[src/rtl/tinychip_pkg.sv]
// Shared TinyChip core types: sequencer states, opcodes, instruction fields
// and the instruction classifier used by core_sequencer.
package tinychip_pkg;

   typedef enum logic [2:0] {
      S_IDLE   = 3'd0,
      S_FETCH  = 3'd1,
      S_DECODE = 3'd2,
      S_EXEC   = 3'd3,
      S_MEM    = 3'd4,
      S_WB     = 3'd5,
      S_DONE   = 3'd6
   } seq_state_t;

   typedef enum logic [1:0] {
      CLS_BRANCH = 2'd0,
      CLS_LOAD   = 2'd1,
      CLS_STORE  = 2'd2,
      CLS_ALU    = 2'd3
   } instr_class_t;

   localparam logic [2:0] OP_BEQ = 3'b010;
   localparam logic [2:0] OP_BNE = 3'b011;
   localparam logic [2:0] OP_LW  = 3'b100;
   localparam logic [2:0] OP_SW  = 3'b101;
   localparam logic [2:0] OP_SRL = 3'b110;
   localparam logic [2:0] OP_SLT = 3'b111;

   localparam logic [8:0] HALT_INSTR = 9'h1FF;

   localparam int unsigned IR_W        = 9;
   localparam int unsigned IR_BIT_TYPE = 8;
   localparam int unsigned IR_OP_HI    = 7;
   localparam int unsigned IR_OP_LO    = 5;
   localparam int unsigned IR_RD_HI    = 4;
   localparam int unsigned IR_RD_LO    = 3;
   localparam int unsigned IR_RO_HI    = 2;
   localparam int unsigned IR_RO_LO    = 1;
   localparam int unsigned IR_FUNCT    = 0;

   // Only bit_type=1 forms of beq/bne/lw/sw leave the plain ALU path.
   function automatic instr_class_t instr_class(input logic [IR_W-1:0] instr);
      instr_class_t cls;
      logic [2:0]   op;
      op  = instr[IR_OP_HI:IR_OP_LO];
      cls = CLS_ALU;
      if (instr[IR_BIT_TYPE]) begin
         case (op)
            OP_BEQ, OP_BNE: cls = CLS_BRANCH;
            OP_LW:          cls = CLS_LOAD;
            OP_SW:          cls = CLS_STORE;
            default:        cls = CLS_ALU;
         endcase
      end
      return cls;
   endfunction

endpackage

[src/rtl/core_sequencer.sv]
// Multi-cycle FETCH/DECODE/EXEC/MEM/WB sequencer for the TinyChip core.
// Ports:
//   clk, reset       clock, synchronous active-high reset
//   start            begin execution at pc 0 (IDLE/DONE only)
//   instr_addr       pc to instruction memory; instr_in returns the word
//   ir               latched instruction
//   br_taken/target  branch outcome from datapath, used in EXEC
//   alu_en, mem_read, mem_write, rf_write   datapath strobes (registered)
//   mem_ack          data memory completion
//   busy, done, err  status; err is a sticky MEM timeout flag
//   instr_count      saturating retired-instruction count
module core_sequencer
   import tinychip_pkg::*;
#(
   parameter int unsigned PC_W        = 8,
   parameter int unsigned MEM_TIMEOUT = 15,
   parameter int unsigned CNT_W       = 16
) (
   input  logic              clk,
   input  logic              reset,
   input  logic              start,
   output logic [PC_W-1:0]   instr_addr,
   input  logic [8:0]        instr_in,
   output logic [8:0]        ir,
   input  logic              br_taken,
   input  logic [PC_W-1:0]   br_target,
   output logic              alu_en,
   output logic              mem_read,
   output logic              mem_write,
   input  logic              mem_ack,
   output logic              rf_write,
   output logic              busy,
   output logic              done,
   output logic              err,
   output logic [CNT_W-1:0]  instr_count
);

   localparam int unsigned WAIT_W = (MEM_TIMEOUT > 0) ? $clog2(MEM_TIMEOUT + 1) : 1;

   seq_state_t        state_q, state_nx;
   logic [PC_W-1:0]   pc_q, pc_nx;
   logic [8:0]        ir_q, ir_nx;
   logic [WAIT_W-1:0] wait_q, wait_nx;
   logic [CNT_W-1:0]  cnt_q, cnt_nx;
   logic              err_q, err_nx;
   logic              retire;
   instr_class_t      cls;

   assign cls = instr_class(ir_q);

   // Next-state and datapath-register update logic.
   always_comb begin
      state_nx = state_q;
      pc_nx    = pc_q;
      ir_nx    = ir_q;
      wait_nx  = wait_q;
      cnt_nx   = cnt_q;
      err_nx   = err_q;
      retire   = 1'b0;
      case (state_q)
         S_IDLE, S_DONE: begin
            if (start) begin
               state_nx = S_FETCH;
               pc_nx    = '0;
               cnt_nx   = '0;
               err_nx   = 1'b0;
            end
         end
         S_FETCH: begin
            ir_nx    = instr_in;
            state_nx = S_DECODE;
         end
         S_DECODE: begin
            state_nx = (ir_q == HALT_INSTR) ? S_DONE : S_EXEC;
         end
         S_EXEC: begin
            case (cls)
               CLS_BRANCH: begin
                  pc_nx    = br_taken ? br_target : pc_q + PC_W'(1);
                  retire   = 1'b1;
                  state_nx = S_FETCH;
               end
               CLS_LOAD, CLS_STORE: begin
                  wait_nx  = '0;
                  state_nx = S_MEM;
               end
               default: state_nx = S_WB;
            endcase
         end
         S_MEM: begin
            // Ack wins even on the last allowed wait cycle.
            if (mem_ack) begin
               if (cls == CLS_LOAD) begin
                  state_nx = S_WB;
               end else begin
                  pc_nx    = pc_q + PC_W'(1);
                  retire   = 1'b1;
                  state_nx = S_FETCH;
               end
            end else if (wait_q == WAIT_W'(MEM_TIMEOUT)) begin
               err_nx   = 1'b1;
               state_nx = S_DONE;
            end else begin
               wait_nx = wait_q + WAIT_W'(1);
            end
         end
         S_WB: begin
            pc_nx    = pc_q + PC_W'(1);
            retire   = 1'b1;
            state_nx = S_FETCH;
         end
         default: state_nx = S_IDLE;
      endcase
      if (retire && (cnt_q != '1)) begin
         cnt_nx = cnt_q + CNT_W'(1);
      end
   end

   // State, datapath registers and strobes decoded from the next state.
   always_ff @(posedge clk) begin
      if (reset) begin
         state_q   <= S_IDLE;
         pc_q      <= '0;
         ir_q      <= '0;
         wait_q    <= '0;
         cnt_q     <= '0;
         err_q     <= 1'b0;
         alu_en    <= 1'b0;
         mem_read  <= 1'b0;
         mem_write <= 1'b0;
         rf_write  <= 1'b0;
         busy      <= 1'b0;
         done      <= 1'b0;
      end else begin
         state_q   <= state_nx;
         pc_q      <= pc_nx;
         ir_q      <= ir_nx;
         wait_q    <= wait_nx;
         cnt_q     <= cnt_nx;
         err_q     <= err_nx;
         alu_en    <= (state_nx == S_EXEC);
         mem_read  <= (state_nx == S_MEM) && (cls == CLS_LOAD);
         mem_write <= (state_nx == S_MEM) && (cls == CLS_STORE);
         rf_write  <= (state_nx == S_WB);
         busy      <= (state_nx != S_IDLE) && (state_nx != S_DONE);
         done      <= (state_nx == S_DONE);
      end
   end

   assign instr_addr  = pc_q;
   assign ir          = ir_q;
   assign err         = err_q;
   assign instr_count = cnt_q;

endmodule

[config.mk]
export PLATFORM = ihp-sg13g2
export DESIGN_NAME = core_sequencer
export DESIGN_NICKNAME = d
export VERILOG_FILES = /design/src/rtl/tinychip_pkg.sv /design/src/rtl/core_sequencer.sv
export SDC_FILE = /design/constraint.sdc
export NUM_CORES = 1
export LEC_CHECK = 0
export BUFFER_PORTS_ARGS = -buffer_cell sg13g2_buf_2
export CAP_MARGIN = 20
export CORE_MARGIN = 20
export CORE_UTILIZATION = 32
export DETAILED_ROUTE_END_ITERATION = 8
export PLACE_DENSITY = 0.51
export RECOVER_POWER = 50
export SYNTH_ARGS = -nofsm -noshare
export SYNTH_HDL_FRONTEND = slang
export SYNTH_SLANG_ARGS = --single-unit
[constraint.sdc]
create_clock -name clk -period 1.1 [get_ports clk]
set_input_delay 0 -clock clk [delete_from_list [all_inputs] [get_ports clk]]
set_output_delay 0 -clock clk [all_outputs]
set_load 0.05 [all_outputs]
[ihp-sg13g2_excerpts/config.mk]
# Excerpt of ihp-sg13g2/config.mk
# The design's config.mk overrides what is set with ?=.
export DONT_USE_CELLS += \
sg13g2_lgcp_1 \
sg13g2_sighold \
sg13g2_slgcp_1 \
sg13g2_dfrbp_2
export IO_PLACER_V ?= Metal2
export IO_PLACER_H ?= Metal3
export MIN_ROUTING_LAYER    ?= Metal2
export MAX_ROUTING_LAYER    ?= Metal5
[ihp-sg13g2_excerpts/tech.lef]
# Excerpt of ihp-sg13g2/lef/sg13g2_tech.lef
LAYER Metal1
  TYPE ROUTING ;
  DIRECTION HORIZONTAL ;
  PITCH 0.42 ;
  WIDTH 0.16 ;
END Metal1
LAYER Metal2
  TYPE ROUTING ;
  DIRECTION VERTICAL ;
  PITCH 0.48 ;
  WIDTH 0.20 ;
END Metal2
LAYER Metal3
  TYPE ROUTING ;
  DIRECTION HORIZONTAL ;
  PITCH 0.42 ;
  WIDTH 0.20 ;
END Metal3
LAYER Metal4
  TYPE ROUTING ;
  DIRECTION VERTICAL ;
  PITCH 0.48 ;
  WIDTH 0.20 ;
END Metal4
LAYER Metal5
  TYPE ROUTING ;
  DIRECTION HORIZONTAL ;
  PITCH 0.42 ;
  WIDTH 0.20 ;
END Metal5
# Excerpt of ihp-sg13g2/lef/sg13g2_stdcell.lef
SITE CoreSite
  CLASS CORE ;
  SIZE 0.48 BY 3.78 ;
END CoreSite
[ihp-sg13g2_excerpts/setRC.tcl]
# Excerpt of ihp-sg13g2/setRC.tcl
# Resistance in kohm and capacitance in pF, per um of wire. Final timing uses extracted values instead.
set_layer_rc -layer Metal2 -resistance 2.53519E-03 -capacitance 1.69121E-04
set_layer_rc -layer Metal3 -resistance 1.54329E-03 -capacitance 1.82832E-04
set_layer_rc -layer Metal4 -resistance 6.31424E-04 -capacitance 1.66454E-04
set_layer_rc -layer Metal5 -resistance 6.84051E-04 -capacitance 8.57431E-05
set_wire_rc -signal -resistance 2.07259E-03 -capacitance 1.73072E-04
set_wire_rc -clock -resistance 2.48603E-03 -capacitance 1.44812E-04
[ihp-sg13g2_excerpts/cells.lib]
/* Excerpt of the cell library that the flow read, with its values unchanged. It holds, for a
   selection of cell families, the type with the most total area after synthesis (run 1). Some cells
   of the worst setup path after layout (run 1) are included. Some of that path's arcs have their
   delay table, with only the index points near the path's slews and loads. Everything else is left
   out. */
/* ihp-sg13g2/lib/sg13g2_stdcell_typ_1p20V_25C.lib */
library (sg13g2_stdcell_typ_1p20V_25C) {
  delay_model : table_lookup;
  capacitive_load_unit (1,pf);
  leakage_power_unit : "1pW";
  time_unit : "1ns";
  voltage_unit : "1V";
  nom_temperature : 25;
  nom_voltage : 1.2;
  operating_conditions (sg13g2_stdcell_typ_1p20V_25C) {
    process : 1;
    temperature : 25;
    voltage : 1.2;
  }
  lu_table_template (TIMING_DELAY_7x7ds1) {
    variable_1 : input_net_transition;
    variable_2 : total_output_net_capacitance;
  }
  cell (sg13g2_a21oi_1) {
    area : 9.072;
    cell_leakage_power : 114.477;
    pin (Y) {
      direction : "output";
      function : "!((A1*A2)+B1)";
    }
    pin (A1) {
      direction : "input";
      capacitance : 0.00301392;
      rise_capacitance : 0.00298592;
      fall_capacitance : 0.00304192;
    }
    pin (A2) {
      direction : "input";
      capacitance : 0.00304949;
      rise_capacitance : 0.00309582;
      fall_capacitance : 0.00300316;
    }
    pin (B1) {
      direction : "input";
      capacitance : 0.00287829;
      rise_capacitance : 0.0029488;
      fall_capacitance : 0.00280779;
    }
  }
  cell (sg13g2_a21oi_2) {
    area : 14.5152;
    pin (Y) {
      direction : "output";
      function : "!((A1*A2)+B1)";
      timing () {
        related_pin : "A1";
        timing_sense : negative_unate;
        timing_type : combinational;
        cell_rise (TIMING_DELAY_7x7ds1) {
          index_1 ("0.0186, 0.0966, 0.174");
          index_2 ("0.001, 0.0468");
          values ( \
            "0.0426892, 0.17852", \
            "0.0672979, 0.210893", \
            "0.0802396, 0.238021" \
          );
        }
      }
    }
    pin (A1) {
      direction : "input";
      capacitance : 0.00581304;
      rise_capacitance : 0.00575811;
      fall_capacitance : 0.00586796;
    }
    pin (A2) {
      direction : "input";
      capacitance : 0.00608028;
      rise_capacitance : 0.00617136;
      fall_capacitance : 0.0059892;
    }
    pin (B1) {
      direction : "input";
      capacitance : 0.00564011;
      rise_capacitance : 0.00578165;
      fall_capacitance : 0.00549856;
    }
  }
  cell (sg13g2_dfrbpq_1) {
    area : 48.9888;
    cell_leakage_power : 510.516;
    pin (Q) {
      direction : "output";
      function : "IQ";
    }
    pin (CLK) {
      direction : "input";
      capacitance : 0.00276968;
      rise_capacitance : 0.00296935;
      fall_capacitance : 0.00253673;
    }
    pin (D) {
      direction : "input";
      capacitance : 0.00141962;
      rise_capacitance : 0.00140953;
      fall_capacitance : 0.00142972;
    }
    pin (RESET_B) {
      direction : "input";
      capacitance : 0.00508666;
      rise_capacitance : 0.00509659;
      fall_capacitance : 0.00507838;
    }
    ff (IQ,IQN) {
      clear : "RESET_B'";
      clocked_on : "CLK";
      next_state : "D";
    }
  }
  cell (sg13g2_dfrbpq_2) {
    area : 50.8032;
    pin (Q) {
      direction : "output";
      function : "IQ";
      timing () {
        related_pin : "CLK";
        timing_sense : non_unate;
        timing_type : rising_edge;
        cell_rise (TIMING_DELAY_7x7ds1) {
          index_1 ("0.0186, 0.0966");
          index_2 ("0.001, 0.0468");
          values ( \
            "0.167479, 0.239245", \
            "0.205028, 0.276785" \
          );
        }
      }
    }
    pin (CLK) {
      direction : "input";
      capacitance : 0.00277906;
      rise_capacitance : 0.00297907;
      fall_capacitance : 0.00254571;
    }
    pin (D) {
      direction : "input";
      capacitance : 0.00142328;
      rise_capacitance : 0.00141333;
      fall_capacitance : 0.00143324;
    }
    pin (RESET_B) {
      direction : "input";
      capacitance : 0.00513072;
      rise_capacitance : 0.00514108;
      fall_capacitance : 0.00512209;
    }
    ff (IQ,IQN) {
      clear : "RESET_B'";
      clocked_on : "CLK";
      next_state : "D";
    }
  }
  cell (sg13g2_nand2_1) {
    area : 7.2576;
    cell_leakage_power : 81.2456;
    pin (Y) {
      direction : "output";
      function : "!(A*B)";
    }
    pin (A) {
      direction : "input";
      capacitance : 0.00288593;
      rise_capacitance : 0.00292764;
      fall_capacitance : 0.00284422;
    }
    pin (B) {
      direction : "input";
      capacitance : 0.00297812;
      rise_capacitance : 0.00309603;
      fall_capacitance : 0.0028602;
    }
  }
  cell (sg13g2_nand4_1) {
    area : 10.8864;
    pin (Y) {
      direction : "output";
      function : "!(A*B*C*D)";
      timing () {
        related_pin : "D";
        timing_sense : negative_unate;
        timing_type : combinational;
        cell_fall (TIMING_DELAY_7x7ds1) {
          index_1 ("0.0186, 0.0966, 0.174");
          index_2 ("0.001, 0.0234, 0.039");
          values ( \
            "0.0829563, 0.26089, 0.383439", \
            "0.108794, 0.289985, 0.412895", \
            "0.1265, 0.313436, 0.436884" \
          );
        }
      }
    }
    pin (A) {
      direction : "input";
      capacitance : 0.00287103;
      rise_capacitance : 0.00290247;
      fall_capacitance : 0.00283958;
    }
    pin (B) {
      direction : "input";
      capacitance : 0.00301034;
      rise_capacitance : 0.00310698;
      fall_capacitance : 0.00291369;
    }
    pin (C) {
      direction : "input";
      capacitance : 0.00302907;
      rise_capacitance : 0.00313842;
      fall_capacitance : 0.00291972;
    }
    pin (D) {
      direction : "input";
      capacitance : 0.00299934;
      rise_capacitance : 0.00312127;
      fall_capacitance : 0.00287742;
    }
  }
  cell (sg13g2_o21ai_1) {
    area : 9.072;
    cell_leakage_power : 126.64;
    pin (Y) {
      direction : "output";
      function : "!((A1+A2)*B1)";
      timing () {
        related_pin : "A1";
        timing_sense : negative_unate;
        timing_type : combinational;
        cell_fall (TIMING_DELAY_7x7ds1) {
          index_1 ("0.0966, 0.174, 0.3294");
          index_2 ("0.001, 0.0234, 0.039");
          values ( \
            "0.0732122, 0.176555, 0.241735", \
            "0.089886, 0.206298, 0.274053", \
            "0.11147, 0.254549, 0.329951" \
          );
        }
      }
    }
    pin (A1) {
      direction : "input";
      capacitance : 0.00337155;
      rise_capacitance : 0.00346418;
      fall_capacitance : 0.00327892;
    }
    pin (A2) {
      direction : "input";
      capacitance : 0.0033406;
      rise_capacitance : 0.00352754;
      fall_capacitance : 0.00315366;
    }
    pin (B1) {
      direction : "input";
      capacitance : 0.00320963;
      rise_capacitance : 0.00329962;
      fall_capacitance : 0.00311964;
    }
  }
  cell (sg13g2_or2_1) {
    area : 9.072;
    pin (X) {
      direction : "output";
      function : "(A+B)";
      timing () {
        related_pin : "A";
        timing_sense : positive_unate;
        timing_type : combinational;
        cell_fall (TIMING_DELAY_7x7ds1) {
          index_1 ("0.0966, 0.174");
          index_2 ("0.001, 0.0234, 0.039");
          values ( \
            "0.122088, 0.187558, 0.223618", \
            "0.142595, 0.209748, 0.246085" \
          );
        }
      }
    }
    pin (A) {
      direction : "input";
      capacitance : 0.00246875;
      rise_capacitance : 0.0024593;
      fall_capacitance : 0.00247819;
    }
    pin (B) {
      direction : "input";
      capacitance : 0.00229712;
      rise_capacitance : 0.00234896;
      fall_capacitance : 0.00224527;
    }
  }
  cell (sg13g2_or4_1) {
    area : 14.5152;
    pin (X) {
      direction : "output";
      function : "(A+B+C+D)";
      timing () {
        related_pin : "D";
        timing_sense : positive_unate;
        timing_type : combinational;
        cell_fall (TIMING_DELAY_7x7ds1) {
          index_1 ("0.0186, 0.0966");
          index_2 ("0.001, 0.0234, 0.039");
          values ( \
            "0.140717, 0.227439, 0.269335", \
            "0.166576, 0.253652, 0.295168" \
          );
        }
      }
    }
    pin (A) {
      direction : "input";
      capacitance : 0.00258785;
      rise_capacitance : 0.00260102;
      fall_capacitance : 0.00257468;
    }
    pin (B) {
      direction : "input";
      capacitance : 0.00249715;
      rise_capacitance : 0.00253225;
      fall_capacitance : 0.00246206;
    }
    pin (C) {
      direction : "input";
      capacitance : 0.00246439;
      rise_capacitance : 0.00251537;
      fall_capacitance : 0.00241342;
    }
    pin (D) {
      direction : "input";
      capacitance : 0.00238229;
      rise_capacitance : 0.00248657;
      fall_capacitance : 0.00227801;
    }
  }
}
; ---- Cells and area after synthesis (run 1), for the excerpt's cell types
[synth_cell_usage]
columns = cell, count, area_um2
row1 = dfrbpq_1, 47, 2302.5
row2 = a21oi_1, 42, 381.0
row3 = nand2_1, 39, 283.0
row4 = o21ai_1, 23, 208.7
row5 = nand4_1, 12, 130.6
row6 = or2_1, 13, 117.9
row7 = or4_1, 2, 29.0
row8 = a21oi_2, 1, 14.5
row9 = types not in the excerpt (25), 133, 1289.7
row10 = all cells, 312, 4757.1

; ---- Cell delays on the worst setup path of the routed design (run 1)
; Loads are pin plus wire capacitance. Wire resistance can move a delay away from a plain table lookup.
[layout_launch]
kind = flip-flop to flip-flop
launch_clk_at_ns = 0.2334
[layout_path_arcs]
columns = cell, arc, edge_in_out, wire_delay_in_ns, input_transition_ns, fanout, output_load_pF, arc_delay_ns, out_arrival_ns
row1 = dfrbpq_2, CLK to Q, rise to rise, 0.0000, 0.0481, 2, 0.0126, 0.1997, 0.4331
row2 = nand4_1, D to Y, rise to fall, 0.0002, 0.0392, 1, 0.0060, 0.1292, 0.5626
row3 = or2_1, A to X, fall to fall, 0.0001, 0.1016, 3, 0.0130, 0.1585, 0.7212
row4 = or4_1, D to X, fall to fall, 0.0002, 0.0571, 2, 0.0117, 0.1949, 0.9162
row5 = a21oi_2, A1 to Y, fall to rise, 0.0002, 0.0693, 7, 0.0392, 0.1757, 1.0921
row6 = o21ai_1, A1 to Y, rise to fall, 0.0003, 0.1854, 1, 0.0066, 0.1213, 1.2137
row7 = a21oi_2, A1 to Y, fall to rise, 0.0000, 0.0741, 1, 0.0026, 0.0653, 1.2790
[layout_path_end]
arrival_ns = 1.2790
required_ns = 1.2142
path_slack_ns = -0.0648

==> run_results.csv, run 1 <==
group,metric,value,unit
floorplan,chipWidth,161.9,um
clock_tree,clkLatencyLatePin,240,ps
placed_design,placement.io_buffers,61,
global_routing,wire_length_of_the_first_global_routing_pass,17.29,mm
critical_path,critPathMaxFanout,7,
floorplan,total_die_area,0.02622,mm2
routing,drt_iter0_drc,102,
pwr,cellLeakagePower,473.4,nW
timing,number_of_max_fanout_violations_in_the_final_report,0,
synthesis,synth.ff_latch_count,47,
floorplan,rows,31,
placed_design,dp_hpwl,8.497,mm
timing,final.setup_skew,8.712,ps
pwr,pwr-share-comb,15.6,%
clock_tree,clkSlewWorstSetupHoldPaths,50,ps
worst_hold_path,worstHoldPathType,"primary input to flop",
flow_run,max_cap_violations,0,
timing,setup_viol_count_final,23,
critical_path,required_time_at_the_endpoint_of_the_critical_path,1210,ps
floorplan,fp.coreArea,0.01423,mm2
global_routing,initial_antenna_violation_count,0,
synthesis,synthesis.yosys.warnings,1,
placed_design,place_ws,-141.3,ps
layout,area_growth,48.67,%
critical_path,critical_setup_path_class,"flop to flop",
timing,post-route-worst-setup-slack,-64.78,ps
timing,tightest_slew,244.2,ps
timing,fin_crit_sh,105.9,%
synthesis,synth.distinct_cells,33,
layout,n_antenna_cell,0,
timing,final-max-slew-violation-count,0,
pwr,areal_power_density_over_the_cells,535.4,mW/mm2
routing,vias_per_cell,5.201,
clock_tree,tritoncts,"done",
pwr,cellInternalPower,3.018,mW
clock_tree,htree_levels,3,
global_routing,globalRouteOverflowTotal,0,
layout,fin_nets,554,
placed_design,gp_routability_congestion,0.5046,
pwr,switching_share,20.30,%
synthesis,dominantRegCellSynth,"sg13g2_dfrbpq_1",
floorplan,well_tap_count,0,
layout,layout.cells.most_common_list,"95 x sg13g2_buf_1, 58 x sg13g2_buf_2, 47 x sg13g2_tiehi",
layout,most_common_cell_after_layout_fill_and_taps_aside,"sg13g2_buf_1",
critical_path,worstSetupEndpointType,"flop",
floorplan,num_io_pins,62,
synthesis,ys_seq_area_share,48.40,%
timing,max-slew-margin-rel,90.26,%
routing,routed-via-count,2793,
synthesis,synthesis.area,0.004757,mm2
clock_tree,clock_sinks,47,
timing,setup_repair_after_global_routing_missed_its_margin,"yes",
critical_path,worst_ep_arrival_time,1280,ps
layout,layout.filler_cells,903,
floorplan,start_util,33.43,%
routing,drt-total-wl,10.89,mm
synthesis,post_synthesis_area_per_instance,15.25,um2
routing,antenna_left,0,
clock_tree,cts_buffers,9,
global_routing,grt_max_degree,9,
status,outcome,"finished, violations left",
timing,tns,-805.9,ps
routing,drtPass1Iterations,4,
clock_tree,cts_root_buffer,"sg13g2_buf_4",
routing,drt_drc_violations_left,0,
pwr,seq_power_share,64.1,%
routing,drt-wirelength-per-cell,20.29,um
global_routing,via_count_of_the_first_global_routing_pass,2918,
critical_path,worst_setup_path_start_kind,"flop",
clock_tree,ctsLongestPathBuffers,2,
layout,drive_above_1_share,27.93,%
synthesis,synthesis.instances,312,
pwr,power.net_switching,768.8,uW
global_routing,global_route.usage.total,5.764,%
status,failed_checks,"setup timing",
pwr,vdd.ir_drop.worst,7.964,mV
timing,maxClockFrequency,858.5,MHz
pwr,clock_network_fraction_of_design_power,20.4,%
floorplan,fp.dieH,161.9,um
timing,final_number_of_hold_violating_endpoints,0,
layout,finish.utilization,49.70,%
timing,final_period_minus_worst_setup_slack,1165,ps
per-layer routing:
layer   GRT usage, %  up-vias  wire (um)
Metal5             0        -          0
Metal3         8.913       29       4747
Metal4        0.1044        0        128
Metal1             -     1542          -
Metal2         14.74     1222       6019
power groups by stage:
stage                     Clock, mW  Combinational (mW)  Sequential (mW)
after floorplan                   0               0.218             2.54
after global placement            0               0.508             2.46
after detailed placement          0               0.510             2.46
after CTS                     0.814               0.554             2.43
after global routing          0.878               0.640             2.43
final                         0.771               0.590             2.43
registers in the layout, summed over array words and instances (netlist names):
signal	count
instr_count	16
state_q	3
busy	1
rf_write	1
mem_write	1
wait_q	4
instr_addr	8
err	1
done	1
ir	9
alu_en	1
mem_read	1
area by class of cell:
class                   count  area [um2]  share of cell area [%]
flip-flops and latches     47        2350                   33.22
clock buffers              15       174.2                   2.463
clock inverters             1       5.443                 0.07696
multi-input cells         244        2459                   34.76
repair buffers            173        1686                   23.83
tie cells                  47       341.1                   4.823
inverters                  10       58.06                  0.8209
final timing paths:
| path | from | to | slack [ps] | cells after the start |
|---|---|---|---|---|
| setup / recovery | instr_count[7]$_SDFFE_PP0P_ | instr_count[14]$_SDFFE_PP0P_ | -60 | 6 |
| hold / removal | br_target[4] | instr_addr[4]$_SDFFE_PP0P_ | 40 | 4 |
| setup reg to reg | instr_count[7]$_SDFFE_PP0P_ | instr_count[14]$_SDFFE_PP0P_ | -60 | 6 |
| hold reg to reg | wait_q[3]$_SDFFE_PP0P_ | wait_q[3]$_SDFFE_PP0P_ | 290 | 2 |
kinds of logic (layout without fill, tap and decap cells):
family	after synthesis	count (layout)	share of synthesized area [%]
simple gates	157	157	29.98
xor+xnor	1	1	0.3051
buf+inv	20	199	3.318
flops	47	47	48.40
compound gates	86	86	17.84
other cells	1	47	0.1526
Yosys cell counts (4+ instances only):
library cell,n,area [um2]
sg13g2_inv_1,10,54.43
sg13g2_nor2_1,25,181.4
sg13g2_nand2b_1,8,72.58
sg13g2_nand3_1,8,72.58
sg13g2_dfrbpq_1,47,2302
sg13g2_nand3b_1,9,114.3
sg13g2_a21oi_1,42,381.0
sg13g2_or2_1,13,117.9
sg13g2_buf_1,7,50.80
sg13g2_a22oi_1,8,86.79
sg13g2_nor3_1,13,117.9
sg13g2_a21o_1,9,114.3
sg13g2_nor2b_1,7,63.50
sg13g2_and2_1,8,72.58
sg13g2_nand4_1,12,130.6
sg13g2_nand2_1,39,283.0
sg13g2_o21ai_1,23,208.7
sg13g2_nor4_1,4,43.55
metrics by stage:
| step | cell area, um2 | total power, mW | std cells | hold WS, ps |
|---|---|---|---|---|
| after floorplan | 5157 | 2.763 | 358 | 105.8 |
| after global placement | 6329 | 2.968 | 497 | 173.0 |
| after detailed placement | 6329 | 2.971 | 497 | 177.4 |
| after CTS | 6799 | 3.793 | 523 | 27.22 |
| after global routing | 7073 | 3.945 | 537 | 21.92 |
| final | 7073 | 3.787 | 537 | 39.81 |
timing repair:
item | 4_1_cts | 5_1_grt
setup buffers | 0 | 15
hold endpoints to repair | 10 | 0
endpoints found under the setup margin | 35 | 41
hold buffers | 10 | 0
gates resized for setup | 26 | 41
pin swaps | 23 | 45
critical path, cell delays in order (launching register included):
cell and delay, ps:
sg13g2_dfrbpq_2 200, sg13g2_nand4_1 130, sg13g2_or2_1 160, sg13g2_or4_1 190
sg13g2_a21oi_2 180, sg13g2_o21ai_1 120, sg13g2_a21oi_2 70
Note: power is estimated with default switching activity, not from simulation.
==> run 2: changes to the inputs <==
Settings changed: SETUP_SLACK_MARGIN set to 0.3.
==> run 2 against run 1 <==
Compared with the run above: the flow still finishes with violations (setup timing); wire length rose by 4.0%; fmax decreased by 1.9%; cell area is 3.9% higher; register-to-register slack got worse by 20 ps; clock skew increased by 1.2 ps; first-iteration DRC count shrank 6.9%; sequential power about the same; die area did not move; via count grew 1.4%; sequential share of layout area decreased by 1.1 points; non-clock buffer count rose by 4; sequential cell count is the same; critical path type unchanged; largest cell class unchanged; highest routed layer unchanged.
==> run_results.csv, run 2 (same netlist as run 1, synthesis figures left out) <==
group,metric,value,unit
routing,drtPass1Iterations,4,
clock_tree,cts_buffers,9,
floorplan,num_io_pins,62,
global_routing,grt_max_degree,9,
layout,layout.cells.most_common_list,"97 x sg13g2_buf_1, 51 x sg13g2_buf_2, 47 x sg13g2_tiehi",
clock_tree,htree_levels,3,
floorplan,fp.dieH,161.9,um
timing,tightest_slew,237.0,ps
routing,drt-wirelength-per-cell,20.97,um
global_routing,via_count_of_the_first_global_routing_pass,2869,
layout,fin_nets,558,
timing,final_number_of_hold_violating_endpoints,0,
layout,n_antenna_cell,0,
worst_hold_path,worstHoldPathType,"primary input to flop",
routing,vias_per_cell,5.243,
pwr,vdd.ir_drop.worst,5.842,mV
placed_design,placedInstanceArea,0.006349,mm2
timing,final_period_minus_worst_setup_slack,1187,ps
timing,final.setup_skew,9.875,ps
placed_design,dpl.cell_count,492,
pwr,switching_share,20.68,%
floorplan,start_util,33.43,%
timing,max-slew-margin-rel,90.55,%
global_routing,initial_antenna_violation_count,0,
routing,antenna_left,0,
layout,drive_above_1_share,33.70,%
global_routing,global_route.usage.total,5.938,%
routing,routed-via-count,2831,
pwr,areal_power_density_over_the_cells,529.2,mW/mm2
pwr,power.net_switching,804.1,uW
placed_design,placement.io_buffers,61,
critical_path,critical_setup_path_class,"flop to flop",
critical_path,required_time_at_the_endpoint_of_the_critical_path,1200,ps
clock_tree,cts_root_buffer,"sg13g2_buf_4",
pwr,pwr-share-comb,17.9,%
layout,layout.filler_cells,851,
clock_tree,clock_sinks,47,
status,failed_checks,"setup timing",
global_routing,wire_length_of_the_first_global_routing_pass,17.83,mm
floorplan,total_die_area,0.02622,mm2
timing,final-max-slew-violation-count,0,
layout,most_common_cell_after_layout_fill_and_taps_aside,"sg13g2_buf_1",
placed_design,dp_hpwl,8.527,mm
clock_tree,clkSlewWorstSetupHoldPaths,50,ps
critical_path,worst_ep_arrival_time,1290,ps
timing,fin_crit_sh,107.9,%
critical_path,worst_setup_path_start_kind,"flop",
timing,number_of_max_fanout_violations_in_the_final_report,0,
floorplan,chipWidth,161.9,um
clock_tree,clkLatencyLatePin,240,ps
flow_run,max_cap_violations,0,
layout,instances_no_fill,540,
timing,setup_repair_after_global_routing_missed_its_margin,"yes",
layout,postLayoutCellArea,0.007348,mm2
layout,area_growth,54.46,%
routing,drt-total-wl,11.33,mm
critical_path,critPathMaxFanout,7,
clock_tree,ctsLongestPathBuffers,2,
timing,maxClockFrequency,842.6,MHz
routing,drt_drc_violations_left,0,
floorplan,rows,31,
pwr,clock_network_fraction_of_design_power,19.4,%
timing,post-route-worst-setup-slack,-86.81,ps
global_routing,globalRouteOverflowTotal,0,
pwr,seq_power_share,62.6,%
pwr,cellInternalPower,3.084,mW
timing,setup_viol_count_final,23,
clock_tree,tritoncts,"done",
placed_design,gp_routability_congestion,0.5060,
floorplan,fp.coreArea,0.01423,mm2
routing,drt_iter0_drc,95,
pwr,cellLeakagePower,472.2,nW
floorplan,well_tap_count,0,
critical_path,worstSetupEndpointType,"flop",
placed_design,place_ws,-140.0,ps
status,outcome,"finished, violations left",
layout,largest_reg_flops,16,
==> run 2: changes by cell type in the layout (fill, tap and decap cells not counted), moves of 5 or more <==
| cell | before | now |
|---|---|---|
| sg13g2_buf_2 | 58 | 51 |
| sg13g2_nor2_1 | 19 | 14 |
| sg13g2_nand2_2 | 2 | 15 |
| sg13g2_nand2_1 | 37 | 24 |
| sg13g2_nor2_2 | 8 | 13 |
==> run 2: layer usage <==
metal	part of all wire, %	vias to the layer above	GRT usage (%)	wire, um
Metal1	-	1551	-	-
Metal4	2.2	0	0	249
Metal3	42	50	8.979	4806
Metal5	0	-	0	0
Metal2	55	1230	15.56	6269
==> run 2: critical path, stage by stage, from the launching register on <==
cell             delay [ps]
sg13g2_dfrbpq_2         200
sg13g2_nand4_1          200
sg13g2_or4_1            270
sg13g2_a21oi_2          160
sg13g2_buf_1            120
sg13g2_nand2_2           50
sg13g2_a21oi_1           60
==> run 2: worst paths after layout <==
check / from / to / slack (ps) / cells past startpoint
setup reg to reg: instr_count[14]$_SDFFE_PP0P_ / instr_count[2]$_SDFFE_PP0P_ / -90 / 6
setup / recovery: instr_count[14]$_SDFFE_PP0P_ / instr_count[2]$_SDFFE_PP0P_ / -90 / 6
hold / removal: br_target[1] / instr_addr[1]$_SDFFE_PP0P_ / 50 / 4
hold reg to reg: wait_q[3]$_SDFFE_PP0P_ / wait_q[3]$_SDFFE_PP0P_ / 310 / 2
==> run 2: timing repair <==
item                       CTS  global route
pin swaps                   55            27
hold buffers                10             0
hold endpoints to repair    10             0
setup endpoints to repair   47            49
resized for setup           61            35
setup buffers               16             7
==> run 2: final cells by class <==
type	instances	area (um2)	area share [%]
Tie cell	47	341.1	4.642
Clock buffer	14	166.9	2.272
Clock inverter	1	5.443	0.07407
Inverter	10	59.88	0.8148
Multi-Input combinational cell	244	2591	35.26
Sequential cell	47	2357	32.07
Timing Repair Buffer	177	1827	24.86
==> run 2: per-stage QoR <==
stage	power (mW)	setup TNS, ps	hold slack, ps	utilization (%)
5_1_grt	4.048	-3472	30.06	51.64
3_3_place_gp	2.982	-1432	171.6	44.61
3_5_place_dp	2.980	-1299	179.9	44.61
6_report	3.889	-978.5	48.51	51.64
4_1_cts	3.886	-977.2	31.91	50.33
2_1_floorplan	2.776	-1620	105.8	-
==> run 2: power by group through the flow <==
stage               clock, mW  sequential, mW  combinational [mW]
finish                  0.756            2.44               0.697
global route            0.859            2.44               0.753
CTS                     0.791            2.43               0.663
detailed placement          0            2.46               0.517
global placement            0            2.46               0.518
floorplan                   0            2.55               0.227
==> run 3: changes to the inputs <==
Settings changed: PLACE_DENSITY 0.51 to 0.49.
Clock period 1.1 ns to 1.2 ns, I/O delays scaled along.
==> run 3 against run 2 <==
Compared with the run above: the run now ends clean; sequential share of layout area rose by 1.0 points; critical path depth unchanged; clock power shrank 8.7%; hold slack got worse by 11 ps.
==> run_results.csv, run 3 (same netlist as run 1, synthesis figures left out) <==
group,metric,value,unit
status,outcome,"finished, final reports clean",
global_routing,global_route.usage.total,6.048,%
floorplan,start_util,33.43,%
routing,metal4_wirelength,125,um
routing,routed-via-count,2821,
placed_design,place_ws,-20.15,ps
timing,final_period_minus_worst_setup_slack,1158,ps
routing,wl_metal2,6.509,mm
critical_path,critPathMaxFanout,7,
global_routing,globalRouteOverflowTotal,0,
layout,layout.filler_cells,885,
layout,area_growth,49.69,%
timing,final-max-slew-violation-count,0,
critical_path,worst_ep_arrival_time,1270,ps
timing,maxClockFrequency,863.9,MHz
layout,most_common_cell_after_layout_fill_and_taps_aside,"sg13g2_buf_1",
layout,layout.cells.most_common_list,"101 x sg13g2_buf_1, 47 x sg13g2_tiehi, 43 x sg13g2_buf_2",
placed_design,gp_routability_congestion,0.5062,
routing,drt-wirelength-per-cell,22.04,um
critical_path,regToRegStartpoint,"instr_count[7]$_SDFFE_PP0P_",
global_routing,via_count_of_the_first_global_routing_pass,2850,
routing,drt_iter0_drc,124,
floorplan,total_die_area,0.02622,mm2
flow_run,max_cap_violations,0,
timing,fin_crit_sh,96.46,%
layout,fin_nets,547,
critical_path,worst_path_dominant_cell_family,"simple AND/OR/NAND/NOR gates",
layout,n_antenna_cell,0,
critical_path,r2r_setup_slack,40,ps
routing,drt-total-wl,11.64,mm
timing,tns,0,ps
global_routing,wire_length_of_the_first_global_routing_pass,18.17,mm
critical_path,required_time_at_the_endpoint_of_the_critical_path,1310,ps
timing,setup_viol_count_final,0,
critical_path,critical_path_cell_count,6,
routing,antenna_left,0,
global_routing,initial_antenna_violation_count,0,
timing,post-route-worst-setup-slack,42.47,ps
floorplan,rows,31,
placed_design,dp_hpwl,8.364,mm
timing,final_number_of_hold_violating_endpoints,0,
floorplan,fp.coreArea,0.01423,mm2
floorplan,fp.dieH,161.9,um
critical_path,critical_setup_path_class,"flop to flop",
floorplan,well_tap_count,0,
global_routing,grt_max_degree,9,
critical_path,worstPathCellList,"nand4_1 -> or2_1 -> or4_1 -> a21oi_2 -> buf_1 -> a21o_1",
floorplan,num_io_pins,62,
critical_path,timing.critical_path.slowest_stage_cell,"sg13g2_dfrbpq_2",
worst_hold_path,min_from,"mem_ack",
clock_tree,ctsLongestPathBuffers,2,
routing,wl_metal3,5.000,mm
layout,drive_above_1_share,30.11,%
routing,vias_per_cell,5.343,
placed_design,placement.io_buffers,61,
timing,setup_repair_after_global_routing_missed_its_margin,"yes",
clock_tree,clkLatencyLatePin,230,ps
layout,largest_reg_flops,16,
timing,max-slew-margin-rel,89.49,%
critical_path,crit_path_max_incr_delay,210,ps
clock_tree,htree_levels,3,
critical_path,cp.buffers_inverters,1,
clock_tree,tritoncts,"done",
timing,number_of_max_fanout_violations_in_the_final_report,0,
clock_tree,cts_buffers,9,
critical_path,worst_setup_path_start_kind,"flop",
pwr,cellLeakagePower,475.5,nW
floorplan,chipWidth,161.9,um
timing,tightest_slew,263.5,ps
routing,drt_drc_violations_left,0,
critical_path,r2r_end,"instr_count[9]$_SDFFE_PP0P_",
critical_path,crit_end,"instr_count[9]$_SDFFE_PP0P_",
pwr,sum_of_internal_switching_and_leakage_power,3.542,mW
worst_hold_path,worstHoldPathType,"primary input to flop",
critical_path,crit_path_start,"instr_count[7]$_SDFFE_PP0P_",
critical_path,r2r_cells,6,
timing,final.setup_skew,7.265,ps
pwr,vdd.ir_drop.worst,6.573,mV
timing,finalHoldWorstSlack,37.87,ps
critical_path,worstSetupEndpointType,"flop",
pwr,areal_power_density_over_the_cells,497.3,mW/mm2
clock_tree,clock_sinks,47,
routing,drtPass1Iterations,4,
clock_tree,cts_root_buffer,"sg13g2_buf_4",
clock_tree,clkSlewWorstSetupHoldPaths,50,ps
==> run 3: changes by cell type in the layout (fill, tap and decap cells not counted), moves of 5 or more <==
cell            before  now
sg13g2_buf_2        51   43
sg13g2_a21oi_1      25   20
sg13g2_nor2_2       13    7
sg13g2_nor2_1       14   20
sg13g2_a21oi_2      18   23
sg13g2_buf_8        17   12
==> run 3: how the worst min path moves through the flow <==
stage                                     to  slack, ps  depth (start not counted)
after floorplan           ir[0]$_SDFFE_PP0P_        110                          2
after global placement    ir[4]$_SDFFE_PP0P_        170                          3
after detailed placement  ir[4]$_SDFFE_PP0P_        180                          3
after CTS                   err$_SDFFE_PP0P_         30                          4
after global routing        err$_SDFFE_PP0P_         30                          4
final                       err$_SDFFE_PP0P_         40                          4
==> run 3: power by group <==
part / internal [mW] / switching, mW / total, mW
clock: 0.316 / 0.373 / 0.690
sequential: 2.20 / 0.0300 / 2.23
combinational: 0.289 / 0.332 / 0.621
==> run 3: repair_timing <==
action / CTS / global route
endpoints found under the setup margin: 46 / 47
gates resized for setup: 28 / 50
setup buffers: 36 / 12
pin swaps: 31 / 46
hold buffers: 10 / 0
endpoints found under the hold margin: 10 / 0
==> run 3: cell type report <==
type	count	area (um2)	area share [%]
multi-input combinational	244	2569	36.08
sequential	47	2357	33.10
tie	47	341.1	4.790
clock inverter	1	5.443	0.07643
timing repair buffer	166	1629	22.88
clock buffer	13	159.7	2.242
inverter	10	59.88	0.8408
==> run 3: worst reg2reg max path: cells and delay by family, from the launching register on <==
| kind | cells | stage delay (ps) |
|---|---|---|
| AOI/OAI and AO/OA | 2 | 260 |
| buffers and inverters | 1 | 110 |
| and+or+nand+nor | 3 | 450 |
| DFF | 1 | 210 |
==> run 3: routing by layer <==
layer | vias to the layer above | part of all wire [%] | track usage [%]
Metal1 | 1534 | - | -
Metal2 | 1255 | 56 | 15.92
Metal3 | 32 | 43 | 9.086
Metal4 | 0 | 1.1 | 0
Metal5 | - | 0 | 0
==> run 3: metrics by stage <==
stage	cell area, um2	util (%)	cells
floorplan	5195	-	358
global route	7122	50.04	528
global placement	6027	42.36	456
CTS	6809	47.85	516
detailed placement	6027	42.36	456
finish	7122	50.04	528
